==> src/rtl/bcd_pkg.sv <==
// Shared types and constants for the sequential binary-to-BCD converter.
package bcd_pkg;

  typedef enum logic [1:0] {
    IDLE  = 2'd0,
    SHIFT = 2'd1,
    DONE  = 2'd2
  } bcd_state_t;

  typedef logic [3:0] bcd_digit_t;

  // Digits at or above this value get +3 before the next left shift.
  localparam bcd_digit_t ADD3_THRESH = 4'd5;

endpackage

==> src/rtl/bcd_add3_digit.sv <==
// One double-dabble correction cell: adds 3 to a digit that would overflow past 9 on the next shift.
module bcd_add3_digit
  import bcd_pkg::*;
(
  input  bcd_digit_t digit,
  output bcd_digit_t adjusted_c
);

  assign adjusted_c = (digit >= ADD3_THRESH) ? bcd_digit_t'(digit + 4'd3) : digit;

endmodule

==> src/rtl/bcd_conversion_controller.sv <==
// Shift-and-add-3 binary-to-BCD converter: one iteration per clock, registered result and status.
module bcd_conversion_controller
  import bcd_pkg::*;
#(
  parameter int unsigned WIDTH  = 8,
  parameter int unsigned DIGITS = 3
) (
  input  logic                  clk,
  input  logic                  rst,
  input  logic [WIDTH-1:0]      bin,
  input  logic                  start,
  input  logic                  auto,
  output logic                  busy,
  output logic                  done,
  output logic [4*DIGITS-1:0]   bcd
);

  localparam int unsigned BCDW = 4 * DIGITS;
  localparam int unsigned CW   = $clog2(WIDTH + 1);
  localparam longint unsigned MAX_BIN   = (64'd1 << WIDTH) - 64'd1;
  localparam longint unsigned DEC_RANGE = 64'd10 ** DIGITS;

  // Reject parameter sets where the result cannot hold the largest operand.
  if (WIDTH < 1) begin : g_bad_width
    $error("bcd_conversion_controller: WIDTH must be at least 1");
  end
  if (DEC_RANGE <= MAX_BIN) begin : g_bad_digits
    $error("bcd_conversion_controller: DIGITS too small for WIDTH");
  end

  bcd_state_t        state_q, state_d;
  logic [WIDTH-1:0]  shreg_q, shreg_d;
  logic [BCDW-1:0]   scratch_q, scratch_d;
  logic [CW-1:0]     count_q, count_d;
  logic [WIDTH-1:0]  last_bin_q, last_bin_d;
  logic              busy_d, done_d;
  logic [BCDW-1:0]   bcd_d;
  logic [BCDW-1:0]   adjusted_c;
  logic [BCDW+WIDTH-1:0] shift_c;
  logic              trigger_c;

  // Per-digit add-3 correction on the scratch register, all digits in parallel.
  for (genvar k = 0; k < DIGITS; k++) begin : g_add3
    bcd_add3_digit u_add3 (
      .digit      (scratch_q[4*k +: 4]),
      .adjusted_c (adjusted_c[4*k +: 4])
    );
  end

  // Corrected scratch and operand shifted left together as one word.
  assign shift_c   = {adjusted_c, shreg_q} << 1;
  assign trigger_c = start | (auto & (bin != last_bin_q));

  // Next-state and datapath logic.
  always_comb begin
    state_d    = state_q;
    shreg_d    = shreg_q;
    scratch_d  = scratch_q;
    count_d    = count_q;
    last_bin_d = last_bin_q;
    bcd_d      = bcd;
    case (state_q)
      IDLE: begin
        if (trigger_c) begin
          shreg_d    = bin;
          scratch_d  = '0;
          count_d    = CW'(WIDTH - 1);
          last_bin_d = bin;
          state_d    = SHIFT;
        end
      end
      SHIFT: begin
        scratch_d = shift_c[BCDW+WIDTH-1:WIDTH];
        shreg_d   = shift_c[WIDTH-1:0];
        if (count_q == '0) begin
          // Publish the final shift's result so bcd is valid in the same cycle as done.
          bcd_d   = shift_c[BCDW+WIDTH-1:WIDTH];
          state_d = DONE;
        end else begin
          count_d = CW'(count_q - CW'(1));
        end
      end
      DONE: begin
        state_d = IDLE;
      end
      default: begin
        state_d = IDLE;
      end
    endcase
    busy_d = (state_d != IDLE);
    done_d = (state_d == DONE);
  end

  // State, datapath and registered outputs with synchronous reset.
  always_ff @(posedge clk) begin
    if (rst) begin
      state_q    <= IDLE;
      shreg_q    <= '0;
      scratch_q  <= '0;
      count_q    <= '0;
      last_bin_q <= '0;
      busy       <= 1'b0;
      done       <= 1'b0;
      bcd        <= '0;
    end else begin
      state_q    <= state_d;
      shreg_q    <= shreg_d;
      scratch_q  <= scratch_d;
      count_q    <= count_d;
      last_bin_q <= last_bin_d;
      busy       <= busy_d;
      done       <= done_d;
      bcd        <= bcd_d;
    end
  end

endmodule

==> config.mk <==
export PLATFORM = ihp-sg13g2
export DESIGN_NAME = bcd_conversion_controller
export DESIGN_NICKNAME = d
export VERILOG_FILES = /design/src/rtl/bcd_pkg.sv /design/src/rtl/bcd_add3_digit.sv /design/src/rtl/bcd_conversion_controller.sv
export SDC_FILE = /design/constraint.sdc
export NUM_CORES = 1
export LEC_CHECK = 0
export ABC_CLOCK_PERIOD_IN_PS = 2400
export BUFFER_PORTS_ARGS = -buffer_cell sg13g2_buf_2
export CORE_ASPECT_RATIO = 0.7
export CORE_MARGIN = 17
export CORE_UTILIZATION = 60
export CTS_CLUSTER_SIZE = 6
export DETAILED_ROUTE_END_ITERATION = 12
export PLACE_DENSITY = 0.83
export SLEW_MARGIN = 25
export SYNTH_ARGS = -nofsm -noshare
export SYNTH_HDL_FRONTEND = slang
export SYNTH_SLANG_ARGS = --single-unit
export TNS_END_PERCENT = 10
==> constraint.sdc <==
create_clock -name clk -period 2.4 [get_ports clk]
set_input_delay 0.12 -clock clk [delete_from_list [all_inputs] [get_ports clk]]
set_output_delay 0.12 -clock clk [all_outputs]
set_load 0.02 [all_outputs]
Word-level counts from Yosys, hierarchy flattened
Cells that the tools add are included.
- register bits: 48
- input bits: 12
- output and inout port bits: 14
- word-level logic and storage cells: 43
- add/sub/neg operators: 4
- $lt $le $gt $ge: 3
- eq/ne operators: 5
- multiplexer cells: 13
- bitwise operators: 2
- reduce and logical (&&, ||, !) cells: 8
- operator list (kind ; number):
    12-bit one-hot mux with 2 select lines ; 1
    4-bit 2-to-1 mux ; 4
    8-bit one-hot mux with 2 select lines ; 1
    4-bit by 3-bit >= comparator with 1-bit output, second input constant ; 3
    12-bit 2-to-1 mux ; 1
    4-bit by 2-bit adder with 4-bit output, second input constant ; 2
    8-bit 2-to-1 mux ; 1
    8-bit != test ; 1
    4-bit one-hot mux with 2 select lines ; 1
    2-bit AND reduction ; 3
    4-bit zero test ; 1
    2-bit 2-to-1 mux ; 2
    2-bit != test, second input constant ; 2
    2-bit one-hot mux with 2 select lines ; 1
    2-bit nonzero test ; 2
    4-bit by 1-bit subtractor with 4-bit output, second input constant ; 1
    3-bit by 2-bit adder with 3-bit output, second input constant ; 1
    3-bit 2-to-1 mux ; 1
    3-bit AND reduction ; 1
    2-bit by 1-bit == test with 1-bit output, second input constant ; 1
    2-bit == test, second input constant ; 1
    2-bit zero test ; 1
    1-bit AND ; 1
    1-bit OR ; 1

Logic depth before layout (Yosys ltp)
Gate-level depths: netlist of the first run.
- word-level depth: 6
- depth in mapped cells: 7
- mapped depth without buffers: 5

Modules after synthesis
From an unflattened synthesis of the first run, not the netlist that was laid out.
- cells, all modules: 265
- area total of the unflattened synthesis: 4545.0 um2
- modules (own cells, without submodules) (module ; instances ; cells an instance ; area an instance (um2) ; seq. area each (um2)):
    bcd_conversion_controller ; 1 ; 226 ; 4115.1 ; 2302.5
    bcd_add3_digit ; 3 ; 13 ; 143.3 ; 0.0

Worst setup path before layout of the first run
OpenSTA, ideal clock, no wires.
- kind: register to register
- start: reg last_bin_q[5]
- end: reg scratch_q[11]
- library setup time: 139 ps
- data arrival time: 921 ps
- data required time: 2261 ps
- setup slack: 1340 ps
- cell stages (with the launch flop): 7
- buffers on the path: 1
- clock period less this slack: 1060 ps
- path through: dfrbpq_1 > xor2_1 > nor4_2 > a21o_1 > buf_8 > nand2_2 > a221oi_1
- cells in the longest elaborated chain, start to end: 5
- ends and longest elaborated chain (what ; line ; RTL):
    from (decl) ; bcd_conversion_controller.sv:35 ; logic [WIDTH-1:0] last_bin_q, last_bin_d;
    from (signal assigned) ; bcd_conversion_controller.sv:110 ; last_bin_q <= last_bin_d;
    8-bit != test ; bcd_conversion_controller.sv:52 ; assign trigger_c = start | (auto & (bin != last_bin_q));
    1-bit AND ; bcd_conversion_controller.sv:52 ;
    1-bit OR ; bcd_conversion_controller.sv:52 ;
    2-bit != test (no line) ; n/a ;
    2-bit AND reduction (no line) ; n/a ;
    to (signal assigned) ; bcd_conversion_controller.sv:108 ; scratch_q <= scratch_d;
    to (decl) ; bcd_conversion_controller.sv:33 ; logic [BCDW-1:0] scratch_q, scratch_d;
No other way between the ends.
A chain may end at the register's enable or synchronous reset.

Worst setup path in the final report of the first run
- start: reg last_bin_q[5]
- end: reg scratch_q[10]
The elaborated chain is that of the path after synthesis.

==> flow_metrics.tcl, run 1 <==
set metrics [dict create \
    regArea_sq_um 2302 \
    cts_tree "built" \
    clockRootBuffer "buf_4" \
    gr-total-overflow 0 \
    clk_pin_slew_ps 40 \
    wl_metal4_um 201 \
    drc 0 \
    ir_drop_mv 2.762 \
    start_util 0.6500 \
    rsz0062_at_grt "false" \
    gp_congestion 0.4660 \
    final_util 0.7391 \
    portBuffers 25 \
    wl_metal2_um 3980 \
    layout_min_cycle_time_ps 1358 \
    drv_slew 0 \
    dr.pass1.iters 4 \
    drive_above_1_share 0.1087 \
    first_global_vias 2209 \
    nNetsFinal 381 \
    die-width_um 138.7 \
    clockBufferDepth 2 \
    drt-total-wl_um 7766 \
    grt_max_degree 9 \
    hold_class "primary input to register" \
    r2r_slack_ps 1040 \
    antenna_found_initial 0 \
    wl_per_cell_um 21.10 \
    coreArea_sq_um 7087 \
    synth-seq-area-share 0.4998 \
    setup_viol 0 \
    setup_slack_ps 1042 \
    die-area_sq_um 14890 \
    tns_ps 0 \
    tap_cells 0 \
    cts-resized-gates 0 \
    hold_viol 0 \
    dp_hpwl_um 6030 \
    synth_seq_cells 47 \
    max_slew_margin 0.8701 \
    synth_top_cell_by_area "dfrbpq_1" \
    area_growth_pct 13.71 \
    diodes 0 \
    clock_latency_ps 230 \
    worst_pin_slew_ps 325.6 \
    pre_cts_ws_ps 1035 \
    synthesis.instances 287 \
    crit_fanout 8 \
    path_class "register to register" \
    maxCapViolations 0 \
    multi_input_area_sq_um 2083 \
    wl_metal3_um 3584 \
    final_cell_mix "dfrbpq_1, tiehi, nor2_1" \
    drv_fanout 0 \
    syn_avg_cell_area_sq_um 16.05 \
    synth_top_area_frac 0.4998 \
    cts_num_sinks 47 \
    crit_required_ps 2500 \
    cts_setup_buffers 0 \
    dieHeight_um 107.3 \
    cp.arrival_ps 1460 \
    netlist_area_sq_um 4607 \
    p_total_mw 1.766 \
    grt_usage 0.07776 \
    top_level_ports 26 \
    initialDrtViolationCount 109 \
    whs_ps 64.14 \
    fmax_mhz 736.4 \
    fillCellCount 332 \
    synth_area_leaders "dfrbpq_1, nor3_1, nor2_1" \
    postCtsHoldBufs 0 \
    run_status "finished, final reports clean" \
    end_kind "register" \
    powerDensity_nw_per_um2 337.1 \
    ys_types 27 \
    fin_skew_ps 5.973 \
    ant_nets 0 \
    yosysWarnings 1 \
    period_share 0.5658 \
    rows 18 \
    dr_total_vias 2119 \
    cts_inserted_buffers 9 \
    h-tree-depth 3 \
    vias_per_cell 5.758 \
    p_leak_nw 139.2 \
    grt_pass1_wl_um 13040 \
    setup.worst_path.start_class "register" \
]
==> through the flow <==
stage / cells / area (sq um)
6_report: 368 / 5238
5_1_grt: 368 / 5238
4_1_cts: 368 / 5238
3_5_place_dp: 358 / 5102
3_3_place_gp: 358 / 5102
2_1_floorplan: 333 / 4941
==> state kept, by name (all words and copies together) (netlist names) <==
| signal | count |
|---|---|
| state_q | 1 |
| shreg_q | 8 |
| last_bin_q | 8 |
| count_q | 4 |
| bcd | 12 |
| scratch_q | 12 |
| done | 1 |
| busy | 1 |
==> power by group <==
group,internal (mW),switching [mW]
clock,0.139,0.166
sequential,1.15,0.0339
combinational,0.109,0.163
total,1.40,0.363
==> cells in the mapped netlist (all sizes together) <==
library cell   n
nand2         32
or2            1
tiehi          1
buf           16
xor2           8
dfrbpq        47
xnor2          2
a221oi         8
mux2           8
or3            1
nand2b         6
a21o           1
nor3          28
nand3         12
nor4           3
o21ai         22
inv            6
a21oi         25
nor2b         17
and2          10
nor2          33
==> logic make-up (layout without fill, tap and decap cells) <==
logic type	Yosys count	count (layout)	share of synthesized area
mux	8	8	0.03151
buf+inv	22	57	0.04647
flops	47	47	0.4998
xor+xnor	10	10	0.03151
simple gates	143	143	0.2674
compound gates	56	56	0.1217
other cells	1	47	0.001575
==> final timing paths <==
| kind | from | endpoint | cells after the start |
|---|---|---|---|
| setup / recovery | last_bin_q[5] | scratch_q[10] | 6 |
| hold / removal | rst | bcd[0] | 2 |
| setup reg to reg | last_bin_q[5] | scratch_q[10] | 6 |
| hold reg to reg | bcd[0] | bcd[0] | 2 |
==> layer usage <==
layer,track usage,vias up,part of all wire
Metal1,-,1134,-
Metal4,0.0006647,0,0.026
Metal3,0.1246,46,0.46
Metal5,0,-,0
Metal2,0.1971,939,0.51
==> layout make-up <==
type,count,area share
repair buffers,41,0.06547
tie cells,47,0.06512
clock buffers,9,0.02494
inverters,6,0.006235
flip-flops and latches,47,0.4396
multi-input cells,217,0.3976
clock inverters,1,0.001039
==> worst max-delay path: stages, from the launching register on <==
cell and delay, ps:
dfrbpq_1 190, xor2_1 110, nor4_2 230, a21o_1 260
buf_1 210, nand3_1 120, a21oi_1 100
No activity file was read; power rests on OpenSTA's default activity.
==> run 2: changes to the inputs <==
--- a/config.mk
+++ b/config.mk
@@ -5,14 +5,14 @@
 export SDC_FILE = /design/constraint.sdc
 export NUM_CORES = 1
 export LEC_CHECK = 0
-export ABC_CLOCK_PERIOD_IN_PS = 2400
+export ABC_CLOCK_PERIOD_IN_PS = 1300
 export BUFFER_PORTS_ARGS = -buffer_cell sg13g2_buf_2
 export CORE_ASPECT_RATIO = 0.7
 export CORE_MARGIN = 17
-export CORE_UTILIZATION = 60
+export CORE_UTILIZATION = 59
 export CTS_CLUSTER_SIZE = 6
 export DETAILED_ROUTE_END_ITERATION = 12
-export PLACE_DENSITY = 0.83
+export PLACE_DENSITY = 0.82
 export SLEW_MARGIN = 25
 export SYNTH_ARGS = -nofsm -noshare
 export SYNTH_HDL_FRONTEND = slang
==> constraint.sdc (replaced) <==
create_clock -name clk -period 1.3 [get_ports clk]
set_input_delay 0.065 -clock clk [delete_from_list [all_inputs] [get_ports clk]]
set_output_delay 0.065 -clock clk [all_outputs]
set_load 0.02 [all_outputs]
==> run 2 against run 1 <==
Flip-flop and latch count unchanged. Routed wire length grew 2.0%. Worst hold slack improved by 37 ps. Critical path depth is 1 lower. Final cell count grew 3.0%. Clock skew rose by 2.1 ps. Largest power group unchanged. Non-clock buffer count grew 11. Sequential power grew 84%. Setup slack worse by 970 ps. Register-to-register slack got worse by 970 ps. Combinational power is 92% higher.
==> flow_metrics.tcl, run 2 (same netlist as run 1, synthesis figures left out) <==
set metrics [dict create \
    ant_nets 0 \
    coreArea_sq_um 7550 \
    die-area_sq_um 15070 \
    nNetsFinal 392 \
    cp.arrival_ps 1340 \
    cp_top_family "simple AND/OR/NAND/NOR gates" \
    p_leak_nw 159.4 \
    die-width_um 139.6 \
    use_metal2 0.1956 \
    fillCellCount 374 \
    gp_congestion 0.4669 \
    clockRootBuffer "buf_4" \
    area_growth_pct 15.95 \
    drv_fanout 0 \
    fin_skew_ps 8.098 \
    setup_slack_ps 69.89 \
    hold_class "primary input to register" \
    drv_slew 0 \
    tns_ps 0 \
    gr-total-overflow 0 \
    p_sw_uw 674.8 \
    drt-total-wl_um 7921 \
    final_cell_mix "dfrbpq_1, tiehi, nor2_1" \
    grt_pass1_wl_um 13230 \
    critPathMaxStageDelay_ps 260 \
    run_status "finished, final reports clean" \
    powerDensity_nw_per_um2 614.3 \
    start_util 0.6102 \
    clock_latency_ps 240 \
    clkPwrFrac 0.171 \
    tap_cells 0 \
    worst_pin_slew_ps 257.2 \
    pre_cts_ws_ps 62.52 \
    cts_tree "built" \
    fmax_mhz 812.9 \
    clockBufferDepth 2 \
    path_class "register to register" \
    reg_top3 "bcd (12), scratch_q (12)" \
    wl_per_cell_um 20.90 \
    period_share 0.9462 \
    min_from "bin[0]" \
    p_int_mw 2.606 \
    end_kind "register" \
    clk_pin_slew_ps 40 \
    vias_per_cell 5.662 \
    dieHeight_um 107.9 \
    p_sw_frac 0.2056 \
    grt.busiest_layer "Metal2" \
    path_cells "xor2_1 > nor4_2 > a21oi_1 > or2_1 > mux2_1" \
    diodes 0 \
    regArea_sq_um 2302 \
    use_metal3 0.1288 \
    crit_fanout 8 \
    top_level_ports 26 \
    antenna_found_initial 0 \
    maxCapViolations 0 \
    first_global_vias 2248 \
    hold_depth 4 \
    cts_inserted_buffers 9 \
    timing.rr.start "last_bin_q[0]" \
    grt_max_degree 9 \
    cts_num_sinks 47 \
    reg2reg_to "last_bin_q[3]" \
    ir_drop_mv 7.445 \
    portBuffers 25 \
    r2r_slack_ps 70 \
    setup.worst_path.start_class "register" \
    h-tree-depth 3 \
    rows 19 \
    p_seq_frac 0.669 \
    rsz0062_at_grt "true" \
    setup_viol 0 \
    initialDrtViolationCount 117 \
    cpMaxStageDelayCell "or2_1" \
    dr_total_vias 2146 \
    dr.pass1.iters 4 \
    multi_input_area_sq_um 2083 \
    hold_viol 0 \
    crit_required_ps 1410 \
    p_comb_frac 0.160 \
    layout_min_cycle_time_ps 1230 \
    critical_path.n_buffers_inverters 0 \
    metal4_usage 0.004949 \
    p_total_mw 3.281 \
    worstRegToRegCells 5 \
    crit_start "last_bin_q[0]" \
    drc 0 \
    dp_hpwl_um 6082 \
    max_slew_margin 0.8974 \
    worstHoldEndpoint "last_bin_q[0]" \
    grt_usage 0.07963 \
    drive_above_1_share 0.1187 \
]
run 2: layer usage:
metal,share of wire,routed length [um]
Metal2,0.50,3975
Metal3,0.46,3650
Metal4,0.037,294
Metal5,0,0
run 2: final cells by class:
| class | instances | area share |
|---|---|---|
| timing repair buffer | 52 | 0.08356 |
| multi-input combinational | 217 | 0.3899 |
| clock buffer | 9 | 0.02446 |
| clock inverter | 1 | 0.001019 |
| sequential | 47 | 0.4310 |
| inverter | 6 | 0.006114 |
| tie | 47 | 0.06386 |
run 2: what timing repair did:
item                                    CTS  global route
endpoints found under the hold margin     2             0
setup buffers                             0             1
hold buffers                              1             0
endpoints found under the setup margin    0            11
resized for setup                         0             3
run 2: power by group through the flow:
stage | Clock, mW | Sequential (mW) | Combinational [mW]
after detailed placement | 0 | 2.22 | 0.518
after CTS | 0.581 | 2.19 | 0.523
after global placement | 0 | 2.22 | 0.503
after floorplan | 0 | 2.23 | 0.365
after global routing | 0.644 | 2.20 | 0.586
final | 0.562 | 2.19 | 0.525
run 2: worst max path at each step:
stage / endpoint / depth (start not counted)
6_report: last_bin_q[3] / 5
5_1_grt: scratch_q[11] / 5
4_1_cts: scratch_q[1] / 6
3_5_place_dp: scratch_q[1] / 6
3_3_place_gp: scratch_q[8] / 6
2_1_floorplan: scratch_q[11] / 6
run 2: worst min-delay path: cells and delay by family:
kind | cells | cell delay, ps
buffers and inverters | 1 | 60
AO/OA/AOI/OAI | 2 | 110
AND/OR/NAND/NOR | 1 | 70
run 2: stage by stage:
step / cells / cell area (sq um) / utilization / hold WS [ps]
CTS: 378 / 5325 / 0.7054 / 86.08
global placement: 367 / 5173 / 0.6852 / 241.5
global route: 379 / 5342 / 0.7075 / 78.14
finish: 379 / 5342 / 0.7075 / 101.5
detailed placement: 367 / 5173 / 0.6852 / 242.7
floorplan: 333 / 4941 / - / 244.6
==> run 3: changes to the inputs <==
--- a/config.mk
+++ b/config.mk
@@ -5,14 +5,14 @@
 export SDC_FILE = /design/constraint.sdc
 export NUM_CORES = 1
 export LEC_CHECK = 0
-export ABC_CLOCK_PERIOD_IN_PS = 1300
+export ABC_CLOCK_PERIOD_IN_PS = 1500
 export BUFFER_PORTS_ARGS = -buffer_cell sg13g2_buf_2
 export CORE_ASPECT_RATIO = 0.7
 export CORE_MARGIN = 17
-export CORE_UTILIZATION = 59
+export CORE_UTILIZATION = 60
 export CTS_CLUSTER_SIZE = 6
 export DETAILED_ROUTE_END_ITERATION = 12
-export PLACE_DENSITY = 0.82
+export PLACE_DENSITY = 0.83
 export SLEW_MARGIN = 25
 export SYNTH_ARGS = -nofsm -noshare
 export SYNTH_HDL_FRONTEND = slang
==> constraint.sdc (replaced) <==
create_clock -name clk -period 1.5 [get_ports clk]
set_input_delay 0.075 -clock clk [delete_from_list [all_inputs] [get_ports clk]]
set_output_delay 0.075 -clock clk [all_outputs]
set_load 0.02 [all_outputs]
==> run 3 against run 2 <==
Setup slack better by 73 ps. Power fell by 14%. Flip-flop and latch count did not move. Via count hardly changed. First-iteration DRC count grew 17%. Routed wire length decreased by 3.1%. Global-route usage fell by 0.24 points. Worst hold slack got worse by 77 ps.
==> flow_metrics.tcl, run 3 (same netlist as run 1, synthesis figures left out) <==
set metrics [dict create \
    fin_skew_ps 6.827 \
    grt_usage 0.07721 \
    drc 0 \
    use_metal3 0.1253 \
    dp_hpwl_um 5988 \
    h-tree-depth 3 \
    dr.pass1.iters 4 \
    grt.busiest_layer "Metal2" \
    top_level_ports 26 \
    critPathMaxStageDelay_ps 260 \
    dr_total_vias 2145 \
    p_leak_nw 136.4 \
    grt_pass1_wl_um 12920 \
    dieHeight_um 107.3 \
    final_cell_mix "dfrbpq_1, tiehi, nor2_1" \
    clk_pin_slew_ps 50 \
    die-area_sq_um 14890 \
    diodes 0 \
    die-width_um 138.7 \
    metal4_usage 0 \
    cts_setup_buffers 0 \
    cts_inserted_buffers 9 \
    hold_viol 0 \
    use_metal2 0.1941 \
    vias_per_cell 5.782 \
    cts-resized-gates 0 \
    fmax_mhz 736.8 \
    coreArea_sq_um 7087 \
    cts_num_sinks 47 \
    p_total_mw 2.829 \
    tap_cells 0 \
    regArea_sq_um 2302 \
    postCtsHoldBufs 0 \
    path_cells "xor2_1 > nor4_2 > a21o_1 > buf_1 > nand3_1 > a21oi_1" \
    antenna_found_initial 0 \
    reg_top3 "bcd (12), scratch_q (12)" \
    crit_fanout 8 \
    powerDensity_nw_per_um2 536.8 \
    cp.arrival_ps 1460 \
    tns_ps 0 \
    ant_nets 0 \
    setup.worst_path.start_class "register" \
    grt_max_degree 9 \
    drt-total-wl_um 7679 \
    nNetsFinal 384 \
    layout_min_cycle_time_ps 1357 \
    cts_tree "built" \
    ir_drop_mv 5.674 \
    setup_viol 0 \
    maxCapViolations 0 \
    clock_latency_ps 230 \
    drv_slew 0 \
    gp_congestion 0.4670 \
    worst_pin_slew_ps 332.3 \
    max_slew_margin 0.8675 \
    path_class "register to register" \
    multi_input_area_sq_um 2083 \
    drv_fanout 0 \
    initialDrtViolationCount 137 \
    portBuffers 25 \
    cpMaxStageDelayCell "a21o_1" \
    run_status "finished, final reports clean" \
    area_growth_pct 14.42 \
    end_kind "register" \
    rsz0062_at_grt "false" \
    critical_path.n_buffers_inverters 1 \
    gr-total-overflow 0 \
    clockBufferDepth 2 \
    start_util 0.6500 \
    cp_top_family "compound AO/OA/AOI/OAI gates" \
    fillCellCount 335 \
    period_share 0.9048 \
    drive_above_1_share 0.1159 \
    hold_class "primary input to register" \
    wl_per_cell_um 20.70 \
    crit_required_ps 1610 \
    first_global_vias 2263 \
    rows 18 \
    clockRootBuffer "buf_4" \
]
## run 3: cell types whose count changed in the layout (fill, tap and decap cells not counted)
cell / before / now
buf_1: 21 / 16
buf_2: 29 / 27
dlygate4sd3_1: 1 / 0
## run 3: stage by stage
step,hold WS [ps],std cells,area [sq um],setup slack [ps],utilization
after CTS,11.50,371,5271,177.6,0.7437
after floorplan,254.6,333,4941,439.8,-
after global routing,10.19,371,5271,41.74,0.7437
final,24.04,371,5271,142.7,0.7437
after detailed placement,258.5,361,5135,193.4,0.7245
after global placement,255.6,361,5135,218.5,0.7245
## run 3: layout make-up
cell class,instances,area share
clock inverters,1,0.001033
flip-flops and latches,47,0.4368
multi-input cells,217,0.3952
clock buffers,9,0.02478
tie cells,47,0.06472
inverters,6,0.006196
repair buffers,44,0.07126
## run 3: report_power, final
group          internal (mW)  switching, mW  total (mW)
sequential              1.85         0.0565        1.90
clock                  0.222          0.261       0.483
combinational          0.181          0.262       0.443
## run 3: worst register-to-register path, stage by stage, from the launching register on
cell      delay (ps)
dfrbpq_1         210
xor2_1           130
nor4_2           220
a21o_1           260
buf_1            210
nand3_1          120
a21oi_1           90
## run 3: layer usage
layer   wire length, um  part of all wire
Metal2             3888              0.51
Metal3             3628              0.47
Metal4              163             0.021
Metal5                0                 0
## run 3: worst paths after layout
kind / start / endpoint / slack [ps] / depth (start not counted)
worst max-delay path: last_bin_q[7] / scratch_q[8] / 140 / 6
worst min-delay path: rst / busy / 20 / 2
worst max register to register: last_bin_q[7] / scratch_q[8] / 140 / 6
worst min register to register: bcd[0] / bcd[0] / 300 / 2
